File: src/rtl/user_counter_bank_pkg.sv
`default_nettype none
// ============================================================================
// Module      : user_counter_pkg
// Description : Register offsets, CTRL bit indices and the byte-strobe merge
//               helper shared by the user_counter_bank files.
// Revision    : 1.0 - initial release
// ============================================================================
package user_counter_pkg;

    localparam logic [7:0] c_ch_stride   = 8'h10;
    localparam logic [3:0] c_ofs_ctrl    = 4'h0;
    localparam logic [3:0] c_ofs_count   = 4'h4;
    localparam logic [3:0] c_ofs_limit   = 4'h8;
    localparam logic [3:0] c_ofs_status  = 4'hC;
    localparam logic [7:0] c_adr_io_sel  = 8'h80;

    localparam int c_ctrl_en        = 0;
    localparam int c_ctrl_dir       = 1;
    localparam int c_ctrl_reload    = 2;
    localparam int c_ctrl_irq_en    = 3;
    localparam int c_ctrl_presc_lsb = 8;
    localparam int c_status_hit     = 0;

    function automatic logic [31:0] byte_merge(input logic [31:0] old_v,
                                               input logic [31:0] new_v,
                                               input logic [3:0]  sel);
        logic [31:0] r;
        r = old_v;
        for (int b = 0; b < 4; b++) begin
            if (sel[b]) r[b*8 +: 8] = new_v[b*8 +: 8];
        end
        return r;
    endfunction

endpackage
`default_nettype wire

File: src/rtl/user_counter_bank_if.sv
`default_nettype none
// ============================================================================
// Module      : user_counter_bank_if
// Description : Wishbone slave bundle for the counter bank.
// Revision    : 1.0 - initial release
// ============================================================================
interface user_counter_bank_if;
    logic        wbs_stb_i;
    logic        wbs_cyc_i;
    logic        wbs_we_i;
    logic [3:0]  wbs_sel_i;
    logic [31:0] wbs_dat_i;
    logic [31:0] wbs_adr_i;
    logic        wbs_ack_o;
    logic [31:0] wbs_dat_o;

    modport master (
        output wbs_stb_i, wbs_cyc_i, wbs_we_i, wbs_sel_i, wbs_dat_i, wbs_adr_i,
        input  wbs_ack_o, wbs_dat_o
    );

    modport slave (
        input  wbs_stb_i, wbs_cyc_i, wbs_we_i, wbs_sel_i, wbs_dat_i, wbs_adr_i,
        output wbs_ack_o, wbs_dat_o
    );
endinterface
`default_nettype wire

File: src/rtl/user_counter_bank_channel.sv
`default_nettype none
// ============================================================================
// Module      : counter_channel
// Description : One counter channel: CTRL/COUNT/LIMIT/HIT, tick logic and the
//               WB > LA > tick count priority. Prescaler under
//               USER_COUNTER_PRESCALER_EN.
// Revision    : 1.0 - initial release
// ============================================================================
module counter_channel
    import user_counter_pkg::*;
#(
    parameter int WIDTH      = 30,
    parameter int COUNT_STEP = 1
) (
    input  wire logic             clk,
    input  wire logic             rst,
    input  wire logic             i_wr_ctrl,
    input  wire logic             i_wr_count,
    input  wire logic             i_wr_limit,
    input  wire logic             i_wr_status,
    input  wire logic [31:0]      i_wdata,
    input  wire logic [3:0]       i_wsel,
    input  wire logic             i_la_load,
    input  wire logic [WIDTH-1:0] i_la_mask,
    input  wire logic [WIDTH-1:0] i_la_data,
    output logic [31:0]           o_ctrl,
    output logic [WIDTH-1:0]      o_count,
    output logic [WIDTH-1:0]      o_limit,
    output logic                  o_hit,
    output logic                  o_irq_req
);

    localparam logic [WIDTH-1:0] c_step = WIDTH'(COUNT_STEP);

    logic             en_q, en_d;
    logic             dir_q, dir_d;
    logic             reload_q, reload_d;
    logic             irq_en_q, irq_en_d;
    logic             hit_q, hit_d;
    logic [WIDTH-1:0] count_q, count_d;
    logic [WIDTH-1:0] limit_q, limit_d;

    logic [31:0]      w_ctrl_cur;
    logic [31:0]      w_ctrl_wr;
    logic [31:0]      w_count_wr;
    logic [31:0]      w_limit_wr;
    logic [WIDTH-1:0] w_count_tick;
    logic             w_tick;
    logic             w_hit_set;
    logic             w_stop;
    logic             w_hit_clr;

`ifdef USER_COUNTER_PRESCALER_EN
    logic [7:0] presc_q, presc_d;
    logic [7:0] presc_cnt_q, presc_cnt_d;
`endif

    always_comb begin
        w_ctrl_cur                 = '0;
        w_ctrl_cur[c_ctrl_en]      = en_q;
        w_ctrl_cur[c_ctrl_dir]     = dir_q;
        w_ctrl_cur[c_ctrl_reload]  = reload_q;
        w_ctrl_cur[c_ctrl_irq_en]  = irq_en_q;
`ifdef USER_COUNTER_PRESCALER_EN
        w_ctrl_cur[c_ctrl_presc_lsb +: 8] = presc_q;
`endif
        w_ctrl_wr  = byte_merge(w_ctrl_cur, i_wdata, i_wsel);
        w_count_wr = byte_merge(32'(count_q), i_wdata, i_wsel);
        w_limit_wr = byte_merge(32'(limit_q), i_wdata, i_wsel);

`ifdef USER_COUNTER_PRESCALER_EN
        w_tick = en_q && (presc_cnt_q == presc_q);
        if (!en_q || i_wr_ctrl || w_tick) presc_cnt_d = '0;
        else                              presc_cnt_d = presc_cnt_q + 8'd1;
        presc_d = i_wr_ctrl ? w_ctrl_wr[c_ctrl_presc_lsb +: 8] : presc_q;
`else
        w_tick = en_q;
`endif

        w_hit_set    = 1'b0;
        w_stop       = 1'b0;
        w_count_tick = count_q;
        if (w_tick) begin
            if (!dir_q) begin
                if (count_q >= limit_q) begin
                    w_hit_set = 1'b1;
                    if (reload_q) w_count_tick = '0;
                    else          w_stop       = 1'b1;
                end else begin
                    w_count_tick = count_q + c_step;
                end
            end else begin
                if (count_q == '0) begin
                    w_hit_set = 1'b1;
                    if (reload_q) w_count_tick = limit_q;
                    else          w_stop       = 1'b1;
                end else if (count_q >= c_step) begin
                    w_count_tick = count_q - c_step;
                end else begin
                    w_count_tick = '0;
                end
            end
        end

        if (i_wr_count)     count_d = w_count_wr[WIDTH-1:0];
        else if (i_la_load) count_d = (count_q & ~i_la_mask) | (i_la_data & i_la_mask);
        else                count_d = w_count_tick;

        limit_d = i_wr_limit ? w_limit_wr[WIDTH-1:0] : limit_q;

        // A CTRL write in the one-shot stop cycle keeps whatever EN it wrote.
        en_d     = en_q;
        dir_d    = dir_q;
        reload_d = reload_q;
        irq_en_d = irq_en_q;
        if (i_wr_ctrl) begin
            en_d     = w_ctrl_wr[c_ctrl_en];
            dir_d    = w_ctrl_wr[c_ctrl_dir];
            reload_d = w_ctrl_wr[c_ctrl_reload];
            irq_en_d = w_ctrl_wr[c_ctrl_irq_en];
        end else if (w_stop) begin
            en_d = 1'b0;
        end

        w_hit_clr = i_wr_status & i_wsel[0] & i_wdata[c_status_hit];
        hit_d     = w_hit_set | (hit_q & ~w_hit_clr);
    end

    always_ff @(posedge clk) begin
        if (rst) begin
            en_q     <= 1'b0;
            dir_q    <= 1'b0;
            reload_q <= 1'b0;
            irq_en_q <= 1'b0;
            hit_q    <= 1'b0;
            count_q  <= '0;
            limit_q  <= '1;
`ifdef USER_COUNTER_PRESCALER_EN
            presc_q     <= '0;
            presc_cnt_q <= '0;
`endif
        end else begin
            en_q     <= en_d;
            dir_q    <= dir_d;
            reload_q <= reload_d;
            irq_en_q <= irq_en_d;
            hit_q    <= hit_d;
            count_q  <= count_d;
            limit_q  <= limit_d;
`ifdef USER_COUNTER_PRESCALER_EN
            presc_q     <= presc_d;
            presc_cnt_q <= presc_cnt_d;
`endif
        end
    end

    assign o_ctrl    = w_ctrl_cur;
    assign o_count   = count_q;
    assign o_limit   = limit_q;
    assign o_hit     = hit_q;
    assign o_irq_req = hit_q & irq_en_q;

    logic w_unused_ok;
    assign w_unused_ok = ^{i_wdata, i_wsel, w_ctrl_wr, w_count_wr, w_limit_wr};

endmodule
`default_nettype wire

File: src/rtl/user_counter_bank.sv
`default_nettype none
// ============================================================================
// Module      : user_counter_bank
// Description : N_CH counter channels behind a Wishbone slave with LA load,
//               soft reset, IRQ and io_out channel select.
//               Optional prescaler: define USER_COUNTER_PRESCALER_EN.
// Revision    : 1.0 - initial release
// ============================================================================
module user_counter_bank
    import user_counter_pkg::*;
#(
    parameter int N_CH       = 4,
    parameter int WIDTH      = 30,
    parameter int COUNT_STEP = 1
) (
    input  wire logic         wb_clk_i,
    input  wire logic         wb_rst_i,
    user_counter_bank_if.slave wb,
    input  wire logic [31:0]  la_data_in,
    input  wire logic [31:0]  la_oenb,
    output logic [35:0]       io_out,
    output logic [35:0]       io_oeb,
    output logic [2:0]        user_irq
);

    localparam logic [35:0] c_oeb = {{(36-WIDTH){1'b1}}, {WIDTH{1'b0}}};

    logic        rst;
    logic        ack_q, ack_d;
    logic [31:0] dat_q, dat_d;
    logic [2:0]  io_sel_q, io_sel_d;
    logic        irq_q, irq_d;

    logic        w_valid;
    logic        w_wr;
    logic [7:0]  w_adr;
    logic [2:0]  w_ch_idx;
    logic [3:0]  w_ofs;
    logic        w_ch_space;
    logic        w_io_sel_hit;
    logic        w_la_load;
    logic [31:0] w_rdata;
    logic [WIDTH-1:0] w_io_count;

    logic [31:0]      w_ch_ctrl  [N_CH];
    logic [WIDTH-1:0] w_ch_count [N_CH];
    logic [WIDTH-1:0] w_ch_limit [N_CH];
    logic [N_CH-1:0]  w_ch_hit;
    logic [N_CH-1:0]  w_ch_irq;

    // LA bit 31 acts as a soft reset identical to wb_rst_i.
    assign rst = wb_rst_i | (~la_oenb[31] & la_data_in[31]);

    assign w_valid      = wb.wbs_cyc_i & wb.wbs_stb_i;
    assign w_wr         = w_valid & wb.wbs_we_i & ack_q;
    assign w_adr        = wb.wbs_adr_i[7:0];
    assign w_ch_idx     = 3'(w_adr / c_ch_stride);
    assign w_ofs        = 4'(w_adr % c_ch_stride);
    assign w_ch_space   = ~w_adr[7] & ({1'b0, w_ch_idx} < 4'(N_CH));
    assign w_io_sel_hit = (w_adr == c_adr_io_sel);
    assign w_la_load    = ~w_valid;

    for (genvar c = 0; c < N_CH; c++) begin : g_ch
        logic w_sel;
        assign w_sel = w_wr & w_ch_space & (w_ch_idx == 3'(c));

        counter_channel #(
            .WIDTH      (WIDTH),
            .COUNT_STEP (COUNT_STEP)
        ) u_channel (
            .clk         (wb_clk_i),
            .rst         (rst),
            .i_wr_ctrl   (w_sel & (w_ofs == c_ofs_ctrl)),
            .i_wr_count  (w_sel & (w_ofs == c_ofs_count)),
            .i_wr_limit  (w_sel & (w_ofs == c_ofs_limit)),
            .i_wr_status (w_sel & (w_ofs == c_ofs_status)),
            .i_wdata     (wb.wbs_dat_i),
            .i_wsel      (wb.wbs_sel_i),
            .i_la_load   ((c == 0) ? w_la_load : 1'b0),
            .i_la_mask   (~la_oenb[WIDTH-1:0]),
            .i_la_data   (la_data_in[WIDTH-1:0]),
            .o_ctrl      (w_ch_ctrl[c]),
            .o_count     (w_ch_count[c]),
            .o_limit     (w_ch_limit[c]),
            .o_hit       (w_ch_hit[c]),
            .o_irq_req   (w_ch_irq[c])
        );
    end

    always_comb begin
        w_rdata = '0;
        if (w_io_sel_hit) begin
            w_rdata = 32'(io_sel_q);
        end else if (w_ch_space) begin
            for (int c = 0; c < N_CH; c++) begin
                if (w_ch_idx == 3'(c)) begin
                    case (w_ofs)
                        c_ofs_ctrl:   w_rdata = w_ch_ctrl[c];
                        c_ofs_count:  w_rdata = 32'(w_ch_count[c]);
                        c_ofs_limit:  w_rdata = 32'(w_ch_limit[c]);
                        c_ofs_status: w_rdata = 32'(w_ch_hit[c]);
                        default:      w_rdata = '0;
                    endcase
                end
            end
        end
    end

    always_comb begin
        w_io_count = '0;
        for (int c = 0; c < N_CH; c++) begin
            if (io_sel_q == 3'(c)) w_io_count = w_ch_count[c];
        end
    end

    always_comb begin
        ack_d    = w_valid & ~ack_q;
        dat_d    = (w_valid & ~ack_q) ? w_rdata : '0;
        io_sel_d = (w_wr & w_io_sel_hit & wb.wbs_sel_i[0]) ? wb.wbs_dat_i[2:0] : io_sel_q;
        irq_d    = |w_ch_irq;
    end

    always_ff @(posedge wb_clk_i) begin
        if (rst) begin
            ack_q    <= 1'b0;
            dat_q    <= '0;
            io_sel_q <= '0;
            irq_q    <= 1'b0;
        end else begin
            ack_q    <= ack_d;
            dat_q    <= dat_d;
            io_sel_q <= io_sel_d;
            irq_q    <= irq_d;
        end
    end

    assign wb.wbs_ack_o = ack_q;
    assign wb.wbs_dat_o = dat_q;
    assign io_out       = 36'(w_io_count);
    assign io_oeb       = c_oeb;
    assign user_irq     = {2'b00, irq_q};

    logic w_unused_ok;
    assign w_unused_ok = ^{wb.wbs_adr_i[31:8], la_data_in, la_oenb, w_ch_hit};

endmodule
`default_nettype wire

File: src/flat_wrapper.sv
// flat-port wrapper written by rule: the top's interface ports become plain ports
module user_counter_bank_flat import user_counter_pkg::*;
#(
    parameter int N_CH       = 4,
    parameter int WIDTH      = 30,
    parameter int COUNT_STEP = 1
)
  (wb_clk_i, wb_rst_i, la_data_in, la_oenb, io_out, io_oeb, user_irq, wb_wbs_stb_i, wb_wbs_cyc_i, wb_wbs_we_i, wb_wbs_sel_i, wb_wbs_dat_i, wb_wbs_adr_i, wb_wbs_ack_o, wb_wbs_dat_o);
  user_counter_bank_if wb_i ();
  input  wire logic wb_clk_i;
  input  wire logic wb_rst_i;
  input  wire logic [31:0] la_data_in;
  input  wire logic [31:0] la_oenb;
  output logic [35:0] io_out;
  output logic [35:0] io_oeb;
  output logic [2:0] user_irq;
  input wire logic [$bits(wb_i.wbs_stb_i)-1:0] wb_wbs_stb_i;
  input wire logic [$bits(wb_i.wbs_cyc_i)-1:0] wb_wbs_cyc_i;
  input wire logic [$bits(wb_i.wbs_we_i)-1:0] wb_wbs_we_i;
  input wire logic [$bits(wb_i.wbs_sel_i)-1:0] wb_wbs_sel_i;
  input wire logic [$bits(wb_i.wbs_dat_i)-1:0] wb_wbs_dat_i;
  input wire logic [$bits(wb_i.wbs_adr_i)-1:0] wb_wbs_adr_i;
  output wire logic [$bits(wb_i.wbs_ack_o)-1:0] wb_wbs_ack_o;
  output wire logic [$bits(wb_i.wbs_dat_o)-1:0] wb_wbs_dat_o;
  assign wb_i.wbs_stb_i = wb_wbs_stb_i;
  assign wb_i.wbs_cyc_i = wb_wbs_cyc_i;
  assign wb_i.wbs_we_i = wb_wbs_we_i;
  assign wb_i.wbs_sel_i = wb_wbs_sel_i;
  assign wb_i.wbs_dat_i = wb_wbs_dat_i;
  assign wb_i.wbs_adr_i = wb_wbs_adr_i;
  assign wb_wbs_ack_o = wb_i.wbs_ack_o;
  assign wb_wbs_dat_o = wb_i.wbs_dat_o;
  user_counter_bank #(.N_CH(N_CH), .WIDTH(WIDTH), .COUNT_STEP(COUNT_STEP)) u_core (.wb_clk_i(wb_clk_i), .wb_rst_i(wb_rst_i), .wb(wb_i), .la_data_in(la_data_in), .la_oenb(la_oenb), .io_out(io_out), .io_oeb(io_oeb), .user_irq(user_irq));
endmodule
File: config.mk
export PLATFORM = asap7
export DESIGN_NAME = user_counter_bank_flat
export DESIGN_NICKNAME = d
export VERILOG_FILES = /design/src/rtl/user_counter_bank_pkg.sv /design/src/rtl/user_counter_bank_if.sv /design/src/rtl/user_counter_bank_channel.sv /design/src/rtl/user_counter_bank.sv /design/src/flat_wrapper.sv
export SDC_FILE = /design/constraint.sdc
export NUM_CORES = 1
export LEC_CHECK = 0
export ABC_AREA = 0
export BUFFER_PORTS_ARGS = -buffer_cell BUFx2_ASAP7_75t_R
export CORE_MARGIN = 1.5
export CORE_UTILIZATION = 45
export CORNER = TC
export CTS_BUF_LIST = BUFx2_ASAP7_75t_R BUFx4_ASAP7_75t_R BUFx8_ASAP7_75t_R
export DETAILED_ROUTE_END_ITERATION = 7
export GPL_ROUTABILITY_DRIVEN = 0
export GPL_TIMING_DRIVEN = 0
export HOLD_SLACK_MARGIN = 6.0
export PLACE_DENSITY = 0.67
export SLEW_MARGIN = 20
export SYNTH_ARGS = -nofsm -noshare
export SYNTH_HDL_FRONTEND = slang
export SYNTH_SLANG_ARGS = --single-unit
File: constraint.sdc
# times in ps, capacitances in fF
create_clock -name wb_clk_i -period 800 [get_ports wb_clk_i]
set_clock_uncertainty 15 [all_clocks]
set_input_delay 40 -clock wb_clk_i [delete_from_list [all_inputs] [get_ports wb_clk_i]]
set_output_delay 40 -clock wb_clk_i [all_outputs]
set_load 2 [all_outputs]
==> results.json, run 1 <==
{
  "worstHoldEndpoint": "u_core.g_ch[1].u_channel.o_limit[19]",
  "utilization_pct": 50.1,
  "placementRows": 108,
  "hp-start": "wb_wbs_dat_i[19]",
  "cp-start-kind": "flop",
  "dieArea_um2": 1050,
  "avgRoutedWirePerCell_um": 4.04,
  "tritoncts": "done",
  "clockPowerShare_pct": 39.0,
  "insertion_delay_ps": 93,
  "fillers": 4702,
  "grt_remaining_overflow": 0,
  "fp.dieW_um": 32.4,
  "initial_core_util_pct": 45.4,
  "worst_ep_required_time_ps": 865,
  "dieHeight_um": 32.4,
  "hold_path_class": "in -> reg",
  "place_inst": 3791,
  "wl_m3_um": 6950,
  "worst_hold_slack_ps": 8.57,
  "via_count": 37300,
  "drtIter0Drc": 1235,
  "coreArea_um2": 855,
  "fmax_mhz": 1670,
  "p_leak_nw": 450,
  "ys_seq_area_share_pct": 22.1,
  "worstSetupEndpointType": "flop",
  "netlist_area_um2": 388,
  "irDropWorstVdd_mv": 1.41,
  "p_comb_share_pct": 17.4,
  "crit_path_top_delay_cell": "AND5x1",
  "tightestPinTransition_ps": 125,
  "hold_viol_final": 0,
  "synth_cell_type_count": 46,
  "crit_fanout": 10,
  "relSlewSlack_pct": 60.9,
  "hpwlAfterDp_um": 12400,
  "ys_warn_count": 1,
  "first_global_vias": 30300,
  "postSynth.asyncResetShare_pct": 0,
  "final_common_cell": "BUFx2",
  "cp_top_family": "simple AND/OR/NAND/NOR gates",
  "grt_usage_pct": 17.5,
  "instances_no_fill": 3976,
  "io_buffers": 167,
  "first_pass_iters": 6,
  "cts_max_level": 2,
  "drc": 0,
  "syn_to_final_growth_pct": 10.4,
  "clk_path_buf_depth": 3,
  "r2r-end": "u_core.g_ch[0].u_channel.o_count[4]",
  "totalPowerFinal_w": 0.00102,
  "worstRegToRegCells": 13,
  "ant_nets": 0,
  "status": "finished, final reports clean",
  "m4_length_um": 3160,
  "min_period_ps": 597,
  "wl_um": 16100,
  "routed_via_density": 9.39,
  "min_path_cells": 3,
  "cts_root_buf": "BUFx8",
  "fin_crit_sh_pct": 74.7,
  "path_buf_inv": 4,
  "crit_path_max_incr_delay_ps": 79,
  "switching_share_pct": 28.7,
  "drive_above_1_share_pct": 41.3,
  "setup_viol": 0,
  "cts.sinks": 295,
  "ys.flop_type": "DFFHQNx1",
  "arrival_ps": 662,
  "finalMaxSlewViolations": 0,
  "fin_setup_tns_ps": 0,
  "grt_pass1_wl_um": 21300,
  "grt_max_degree": 12,
  "netSwitchingPower_w": 0.000293,
  "diodes": 0,
  "mostFrequentLayoutCells": "643 x BUFx2, 332 x AO21x1, 295 x DFFHQNx1, 289 x INVx1, 225 x NAND2x1",
  "p_int_w": 0.000726,
  "crit_type": "reg -> reg",
  "reg2reg_from": "u_core.g_ch[0].u_channel.o_count[1]",
  "synth-seq-cells": 295,
  "p_per_area_nw_per_um2": 2380,
  "cts.clk_slew.worst_paths_ps": 15,
  "crit_chain": "BUFx3 > AND4x1 > AND5x1 > AND5x2 > NOR2x1 > OR3x1 > AO21x1 > OA211x2 > BUFx2 > BUFx3 > AO21x1 > OAI22x1 > BUFx2",
  "synth_area_per_cell_um2": 0.117,
  "m2_length_um": 4730,
  "io_pins": 245,
  "netlist_instances": 3309,
  "cts_buffers": 41,
  "fin_nets": 3815,
  "cap_violations": 0,
  "power_frac_seq_pct": 43.6,
  "rsz0062_at_grt": "no",
  "r2r_setup_slack_ps": 203
}
## layout make-up
class,count,area (µm²),area share [%]
Multi-Input combinational cell,2351,262,61.2
Sequential cell,295,86.0,20.1
Buffer,372,27.5,6.42
Timing Repair Buffer,282,20.6,4.80
Inverter,289,12.6,2.95
Clock buffer,53,8.66,2.02
Tap cell,271,7.90,1.84
Tie cell,46,2.01,0.469
Clock inverter,17,1.18,0.275
## stage by stage
stage,area (µm²),setup slack [ps]
after floorplan,390,304
after CTS,429,218
after global placement,410,232
after detailed placement,410,234
after global routing,429,193
final,429,203
## kinds of logic after synthesis
family                     share of synthesized area [%]
AOI/OAI and AO/OA                                   37.3
xor gates and xnor gates                            8.06
adders and majority gates                          0.405
buffers and inverters                               10.3
DFF                                                 22.1
other                                             0.0225
and+or+nand+nor                                     21.7
## worst reg2reg max path, stage delays in order, from the launching register on
cell and delay [ps]:
DFFHQNx1 50, BUFx3 28, AND4x1 48, AND5x1 79, AND5x2 74, NOR2x1 28
OR3x1 35, AO21x1 43, OA211x2 53, BUFx2 32, BUFx3 36, AO21x1 29
OAI22x1 14, BUFx2 23
## sequential cells by signal, indices dropped and copies added (netlist names)
register,cells
u_core.io_sel_q,3
u_core.wb.wbs_dat_o,30
u_core.wb.wbs_ack_o,1
u_core.g_ch.u_channel.o_hit,4
u_core.irq_q,1
u_core.g_ch.u_channel.irq_en_q,4
u_core.g_ch.u_channel.en_q,4
u_core.g_ch.u_channel.dir_q,4
u_core.g_ch.u_channel.reload_q,4
u_core.g_ch.u_channel.o_count,120
u_core.g_ch.u_channel.o_limit,120
## cells in the mapped netlist (all sizes together) (108+ instances only)
master / n / area share, %
AND2: 108 / 2.4
AO221: 110 / 4.1
DFFHQN: 295 / 22
INV: 289 / 3.3
BUF: 372 / 7.1
OR2: 196 / 4.4
OA21: 135 / 3.5
NAND2: 225 / 5.1
OA211: 123 / 3.7
XNOR2: 186 / 7.7
AO21: 332 / 7.5
AO22: 191 / 6.5
AND3: 136 / 3.1
## power by group through the flow
stage / clock [W] / sequential, W / combinational [W]
floorplan: 0 / 0.000457 / 0.000108
global placement: 0 / 0.000458 / 0.000162
detailed placement: 0 / 0.000458 / 0.000162
CTS: 0.000395 / 0.000444 / 0.000172
global route: 0.000410 / 0.000444 / 0.000180
finish: 0.000398 / 0.000444 / 0.000177
## routing by layer
metal	up-vias	share of wire [%]	GRT usage, %
M3	4152	43	32.2
M2	19800	29	36.4
M1	12600	-	-
M5	68	7.0	7.29
M6	4	0.55	0.390
M7	-	0.012	0
M4	757	20	10.4
## how the worst max path moves through the flow
stage	startpoint	endpoint	slack (ps)	cells after the start
finish	u_core.g_ch[0].u_channel.o_count[1]	u_core.g_ch[0].u_channel.o_count[4]	203	13
global route	u_core.g_ch[0].u_channel.o_count[1]	u_core.g_ch[0].u_channel.o_count[4]	193	13
CTS	u_core.g_ch[0].u_channel.o_count[1]	u_core.g_ch[0].u_channel.o_count[5]	218	13
detailed placement	u_core.g_ch[0].u_channel.o_count[2]	u_core.g_ch[0].u_channel.o_count[0]	234	12
global placement	u_core.g_ch[0].u_channel.o_count[2]	u_core.g_ch[0].u_channel.o_count[0]	232	12
floorplan	u_core.g_ch[0].u_channel.o_count[2]	u_core.g_ch[0].u_channel.o_count[2]	304	12
## repair_timing
item | in CTS | in global routing
gates resized for setup | 0 | 0
hold buffers | 115 | 0
setup buffers | 0 | 0
hold endpoints to repair | 93 | 0
No activity file was read; power rests on OpenSTA's default activity.
==> run 2, diff against run 1 <==
==> constraint.sdc (replaced) <==
# times in ps, capacitances in fF
create_clock -name wb_clk_i -period 560 [get_ports wb_clk_i]
set_clock_uncertainty 15 [all_clocks]
set_input_delay 28 -clock wb_clk_i [delete_from_list [all_inputs] [get_ports wb_clk_i]]
set_output_delay 28 -clock wb_clk_i [all_outputs]
set_load 2 [all_outputs]
==> results.json, run 2 (synthesis gave the netlist of run 1 again) <==
{
  "initial_core_util_pct": 45.4,
  "dieArea_um2": 1050,
  "m2_length_um": 4770,
  "path_buf_inv": 3,
  "finalMaxSlewViolations": 0,
  "cts_max_level": 2,
  "via_count": 37700,
  "grt_usage_pct": 17.7,
  "cts_root_buf": "BUFx8",
  "clk_path_buf_depth": 3,
  "placementRows": 108,
  "fin_setup_tns_ps": 0,
  "crit_chain": "BUFx6f > AND5x1 > AND5x2 > AND4x1 > AND4x2 > BUFx2 > BUFx2 > AOI211x1 > AO221x1 > OA211x2",
  "cp_common_cell": "BUFx2",
  "drc": 0,
  "grt_remaining_overflow": 0,
  "irDropWorstVdd_mv": 2.00,
  "cap_violations": 0,
  "io_pins": 245,
  "wl_m3_um": 7030,
  "grt_pass1_wl_um": 21500,
  "status": "finished, final reports clean",
  "fin_nets": 3896,
  "hold_path_class": "in -> reg",
  "worst_ep_required_time_ps": 627,
  "cts.sinks": 295,
  "drive_above_1_share_pct": 42.6,
  "wl_um": 16200,
  "pre_cts_slack_ps": -6.09,
  "worst_slack_ps": 5.33,
  "cp-start-kind": "flop",
  "mostFrequentLayoutCells": "721 x BUFx2, 332 x AO21x1, 295 x DFFHQNx1, 289 x INVx1, 225 x NAND2x1",
  "crit_type": "reg -> reg",
  "min_period_ps": 555,
  "dieHeight_um": 32.4,
  "hpwlAfterDp_um": 12400,
  "crit_path_max_incr_delay_ps": 61,
  "arrival_ps": 621,
  "avgRoutedWirePerCell_um": 3.99,
  "routed_via_density": 9.29,
  "final_common_cell": "BUFx2",
  "tritoncts": "done",
  "relSlewSlack_pct": 60.8,
  "p_per_area_nw_per_um2": 3370,
  "cts.clk_slew.worst_paths_ps": 15,
  "crit_fanout": 10,
  "io_buffers": 167,
  "cts_buffers": 41,
  "fmax_mhz": 1800,
  "drtIter0Drc": 1215,
  "syn_to_final_growth_pct": 12.0,
  "p_leak_nw": 456,
  "coreArea_um2": 855,
  "post-route-cell-area_um2": 435,
  "crit_path_top_delay_cell": "AND5x2",
  "dpl_cell_area_um2": 410,
  "first_pass_iters": 5,
  "fp.dieW_um": 32.4,
  "worst_hold_slack_ps": 9.86,
  "tightestPinTransition_ps": 126,
  "grt_max_degree": 12,
  "insertion_delay_ps": 94,
  "cp_top_family": "simple AND/OR/NAND/NOR gates",
  "rsz0062_at_grt": "no",
  "hold_viol_final": 0,
  "worstSetupEndpointType": "flop",
  "fin_crit_sh_pct": 99.0,
  "m4_length_um": 3200,
  "ant_nets": 0,
  "first_global_vias": 30800,
  "diodes": 0,
  "setup_viol": 0
}
==> run 2: metal layers <==
metal / GRT usage, % / part of all wire (%) / up-vias
M1: - / - / 12700
M2: 36.6 / 29 / 19900
M3: 32.7 / 43 / 4221
M4: 10.6 / 20 / 747
M5: 7.25 / 6.9 / 70
M6: 0.384 / 0.47 / 6
M7: 0 / 0.031 / -
==> run 2: final cells by class <==
cell class	count	area (µm²)
Inverter	289	12.6
Clock inverter	17	1.18
Buffer	371	27.5
Multi-Input combinational cell	2351	263
Sequential cell	295	86.0
Clock buffer	53	8.66
Tap cell	271	7.90
Timing Repair Buffer	364	26.6
Tie cell	46	2.01
Fill cell	4680	420
==> run 2: power by group <==
group	switching [W]	internal (W)
clock	0.000265	0.000304
combinational	0.000154	0.000110
sequential	0.00000312	0.000631
==> run 2: repair_timing <==
action,in CTS,in global routing
hold endpoints to repair,189,1
pin swaps,1,2
setup buffers,1,2
gates resized for setup,1,2
hold buffers,193,1
setup endpoints to repair,7,30
==> run 2: worst min-delay path, cell delays in order <==
cell	delay [ps]
BUFx2	15
AO21x1	19
OA21x2	16
AND3x1	14
OA21x2	22
BUFx2	17
==> run 2: path summary, 6_finish.rpt <==
check,depth (start not counted),from,slack (ps),end
worst max-delay path,10,u_core.g_ch[3].u_channel.o_count[1],5,u_core.g_ch[3].u_channel.o_count[27]
worst min-delay path,6,la_data_in[25],10,u_core.g_ch[0].u_channel.o_count[25]
worst max register to register,10,u_core.g_ch[3].u_channel.o_count[1],5,u_core.g_ch[3].u_channel.o_count[27]
worst min register to register,2,u_core.g_ch[2].u_channel.en_q,47,u_core.g_ch[2].u_channel.o_hit
==> run 2: stage by stage <==
stage          total power, W  util, %  instances
6_report              0.00147     50.9       4057
5_1_grt               0.00149     50.9       4057
3_5_place_dp         0.000885     48.0       3791
2_1_floorplan        0.000808        -       3353
3_3_place_gp         0.000885     48.0       3791
4_1_cts               0.00145     50.8       4055
==> run 3, diff against run 2 <==
--- a/config.mk
+++ b/config.mk
@@ -8,14 +8,14 @@
 export ABC_AREA = 0
 export BUFFER_PORTS_ARGS = -buffer_cell BUFx2_ASAP7_75t_R
 export CORE_MARGIN = 1.5
-export CORE_UTILIZATION = 45
+export CORE_UTILIZATION = 40
 export CORNER = TC
 export CTS_BUF_LIST = BUFx2_ASAP7_75t_R BUFx4_ASAP7_75t_R BUFx8_ASAP7_75t_R
 export DETAILED_ROUTE_END_ITERATION = 7
 export GPL_ROUTABILITY_DRIVEN = 0
 export GPL_TIMING_DRIVEN = 0
 export HOLD_SLACK_MARGIN = 6.0
-export PLACE_DENSITY = 0.67
+export PLACE_DENSITY = 0.61
 export SLEW_MARGIN = 20
 export SYNTH_ARGS = -nofsm -noshare
 export SYNTH_HDL_FRONTEND = slang
==> constraint.sdc (replaced) <==
# times in ps, capacitances in fF
create_clock -name wb_clk_i -period 620 [get_ports wb_clk_i]
set_clock_uncertainty 15 [all_clocks]
set_input_delay 31 -clock wb_clk_i [delete_from_list [all_inputs] [get_ports wb_clk_i]]
set_output_delay 31 -clock wb_clk_i [all_outputs]
set_load 2 [all_outputs]
==> results.json, run 3 (synthesis gave the netlist of run 1 again) <==
{
  "status": "finished, final reports clean",
  "syn_to_final_growth_pct": 12.0,
  "arrival_ps": 671,
  "clk_path_buf_depth": 3,
  "p_comb_share_pct": 17.7,
  "power_frac_seq_pct": 42.3,
  "mostFrequentLayoutCells": "718 x BUFx2, 332 x AO21x1, 295 x DFFHQNx1, 289 x INVx1, 225 x NAND2x1",
  "hold_path_class": "in -> reg",
  "fp.dieW_um": 34.2,
  "crit_type": "reg -> reg",
  "worstHoldEndpoint": "u_core.g_ch[0].u_channel.o_limit[26]",
  "min_path_cells": 4,
  "grt_usage_pct": 16.7,
  "wl_um": 17000,
  "min_period_ps": 604,
  "placementRows": 114,
  "cts.sinks": 295,
  "tightestPinTransition_ps": 124,
  "wl_m3_um": 7450,
  "worstSetupEndpointType": "flop",
  "grt_pass1_wl_um": 22500,
  "grt_remaining_overflow": 0,
  "diodes": 0,
  "m2_length_um": 5410,
  "io_buffers": 167,
  "fmax_mhz": 1650,
  "r2r_setup_slack_ps": 16,
  "worst_ep_required_time_ps": 686,
  "fin_setup_tns_ps": 0,
  "relSlewSlack_pct": 61.2,
  "cap_violations": 0,
  "tritoncts": "done",
  "insertion_delay_ps": 94,
  "crit_fanout": 10,
  "hold_viol_final": 0,
  "fin_nets": 3889,
  "irDropWorstVdd_mv": 1.39,
  "p_leak_nw": 456,
  "fillers": 5266,
  "io_pins": 245,
  "drive_above_1_share_pct": 42.5,
  "switching_share_pct": 28.6,
  "cts.clk_slew.worst_paths_ps": 16,
  "clockPowerShare_pct": 40.1,
  "p_per_area_nw_per_um2": 3110,
  "reg2reg_from": "u_core.g_ch[0].u_channel.o_count[1]",
  "grt_max_degree": 12,
  "dieArea_um2": 1170,
  "ant_nets": 0,
  "drc": 0,
  "setup_viol": 0,
  "worstRegToRegCells": 13,
  "hpwlAfterDp_um": 13000,
  "top_layer": "M7",
  "p_int_w": 0.000967,
  "avgRoutedWirePerCell_um": 4.18,
  "dpl_cell_area_um2": 411,
  "m4_length_um": 2950,
  "initial_core_util_pct": 40.6,
  "cts_root_buf": "BUFx8",
  "post-route-cell-area_um2": 435,
  "dieHeight_um": 34.2,
  "coreArea_um2": 957,
  "routed_via_density": 9.39,
  "finalMaxSlewViolations": 0,
  "r2r-end": "u_core.g_ch[0].u_channel.o_count[2]",
  "netSwitchingPower_w": 0.000388,
  "drtIter0Drc": 1063,
  "first_global_vias": 31200,
  "final_common_cell": "BUFx2",
  "first_pass_iters": 4,
  "fin_crit_sh_pct": 97.5,
  "cts_buffers": 42,
  "cts_setup_buffers": 0,
  "cp-start-kind": "flop",
  "hp-start": "wb_wbs_dat_i[26]",
  "rsz0062_at_grt": "no",
  "via_count": 38200,
  "cts_max_level": 2
}
==> run 3: cell types whose count changed in the layout (fill, tap and decap cells not counted) <==
cell	previous run	this run
INVx2	4	7
AND5x1	23	25
INVx4	0	4
BUFx3	17	14
INVx5	0	1
INVx3	13	4
BUFx8	47	51
AND4x1	48	49
BUFx2	721	718
AND4x2	2	1
AND5x2	6	4
==> run 3: cell type report <==
class | instances | area (µm²) | share of cell area (%)
buffer | 372 | 27.5 | 6.33
clock buffer | 59 | 9.51 | 2.18
clock inverter | 16 | 1.15 | 0.265
inverter | 289 | 12.6 | 2.90
multi-input combinational | 2351 | 262 | 60.2
sequential | 295 | 86.0 | 19.8
tap | 286 | 8.34 | 1.92
tie | 46 | 2.01 | 0.462
timing repair buffer | 355 | 25.9 | 5.95
==> run 3: metal layers <==
layer,GRT usage (%),up-vias
M1,-,12700
M5,6.71,58
M4,9.11,743
M3,31.3,3984
M7,0,-
M6,0.175,6
M2,35.2,20700
==> run 3: worst max-delay path by stage <==
stage,start,endpoint
after floorplan,u_core.g_ch[0].u_channel.o_count[2],u_core.g_ch[0].u_channel.o_count[2]
after detailed placement,u_core.g_ch[0].u_channel.o_count[1],u_core.g_ch[0].u_channel.o_count[5]
after global placement,u_core.g_ch[0].u_channel.o_count[1],u_core.g_ch[0].u_channel.o_count[5]
final,u_core.g_ch[0].u_channel.o_count[1],u_core.g_ch[0].u_channel.o_count[2]
after CTS,u_core.g_ch[0].u_channel.o_count[1],u_core.g_ch[0].u_channel.o_count[5]
after global routing,u_core.g_ch[0].u_channel.o_count[1],u_core.g_ch[0].u_channel.o_count[2]
==> run 3: critical path: stages (launching register included) <==
cell	delay, ps
DFFHQNx1	50
BUFx3	28
AND4x1	48
AND5x1	78
AND5x2	69
NOR2x1	26
OR3x1	35
AO21x1	44
OA211x2	54
BUFx2	33
BUFx3	34
AO21x1	29
OAI22x1	14
BUFx2	23
==> run 3: per-stage QoR <==
step	utilization (%)	hold WS, ps	setup slack [ps]	power (W)	cells
after floorplan	-	33.2	124	0.000730	3353
after global placement	42.9	49.6	50.9	0.000802	3806
after detailed placement	42.9	50.3	54.1	0.000803	3806
after CTS	45.5	6.00	34.1	0.00135	4069
after global routing	45.5	7.21	6.50	0.00138	4069
final	45.5	8.53	15.7	0.00136	4069
==> run 3: what timing repair did <==
action                    CTS  global route
hold buffers              188             0
resized for setup           0             0
hold endpoints to repair  185             0
==> run 3: power groups by stage <==
stage | registers (W) | logic, W | clock network, W
after global routing | 0.000573 | 0.000244 | 0.000562
after global placement | 0.000591 | 0.000212 | 0
after floorplan | 0.000590 | 0.000140 | 0
after detailed placement | 0.000591 | 0.000212 | 0
final | 0.000573 | 0.000239 | 0.000543
after CTS | 0.000573 | 0.000233 | 0.000541
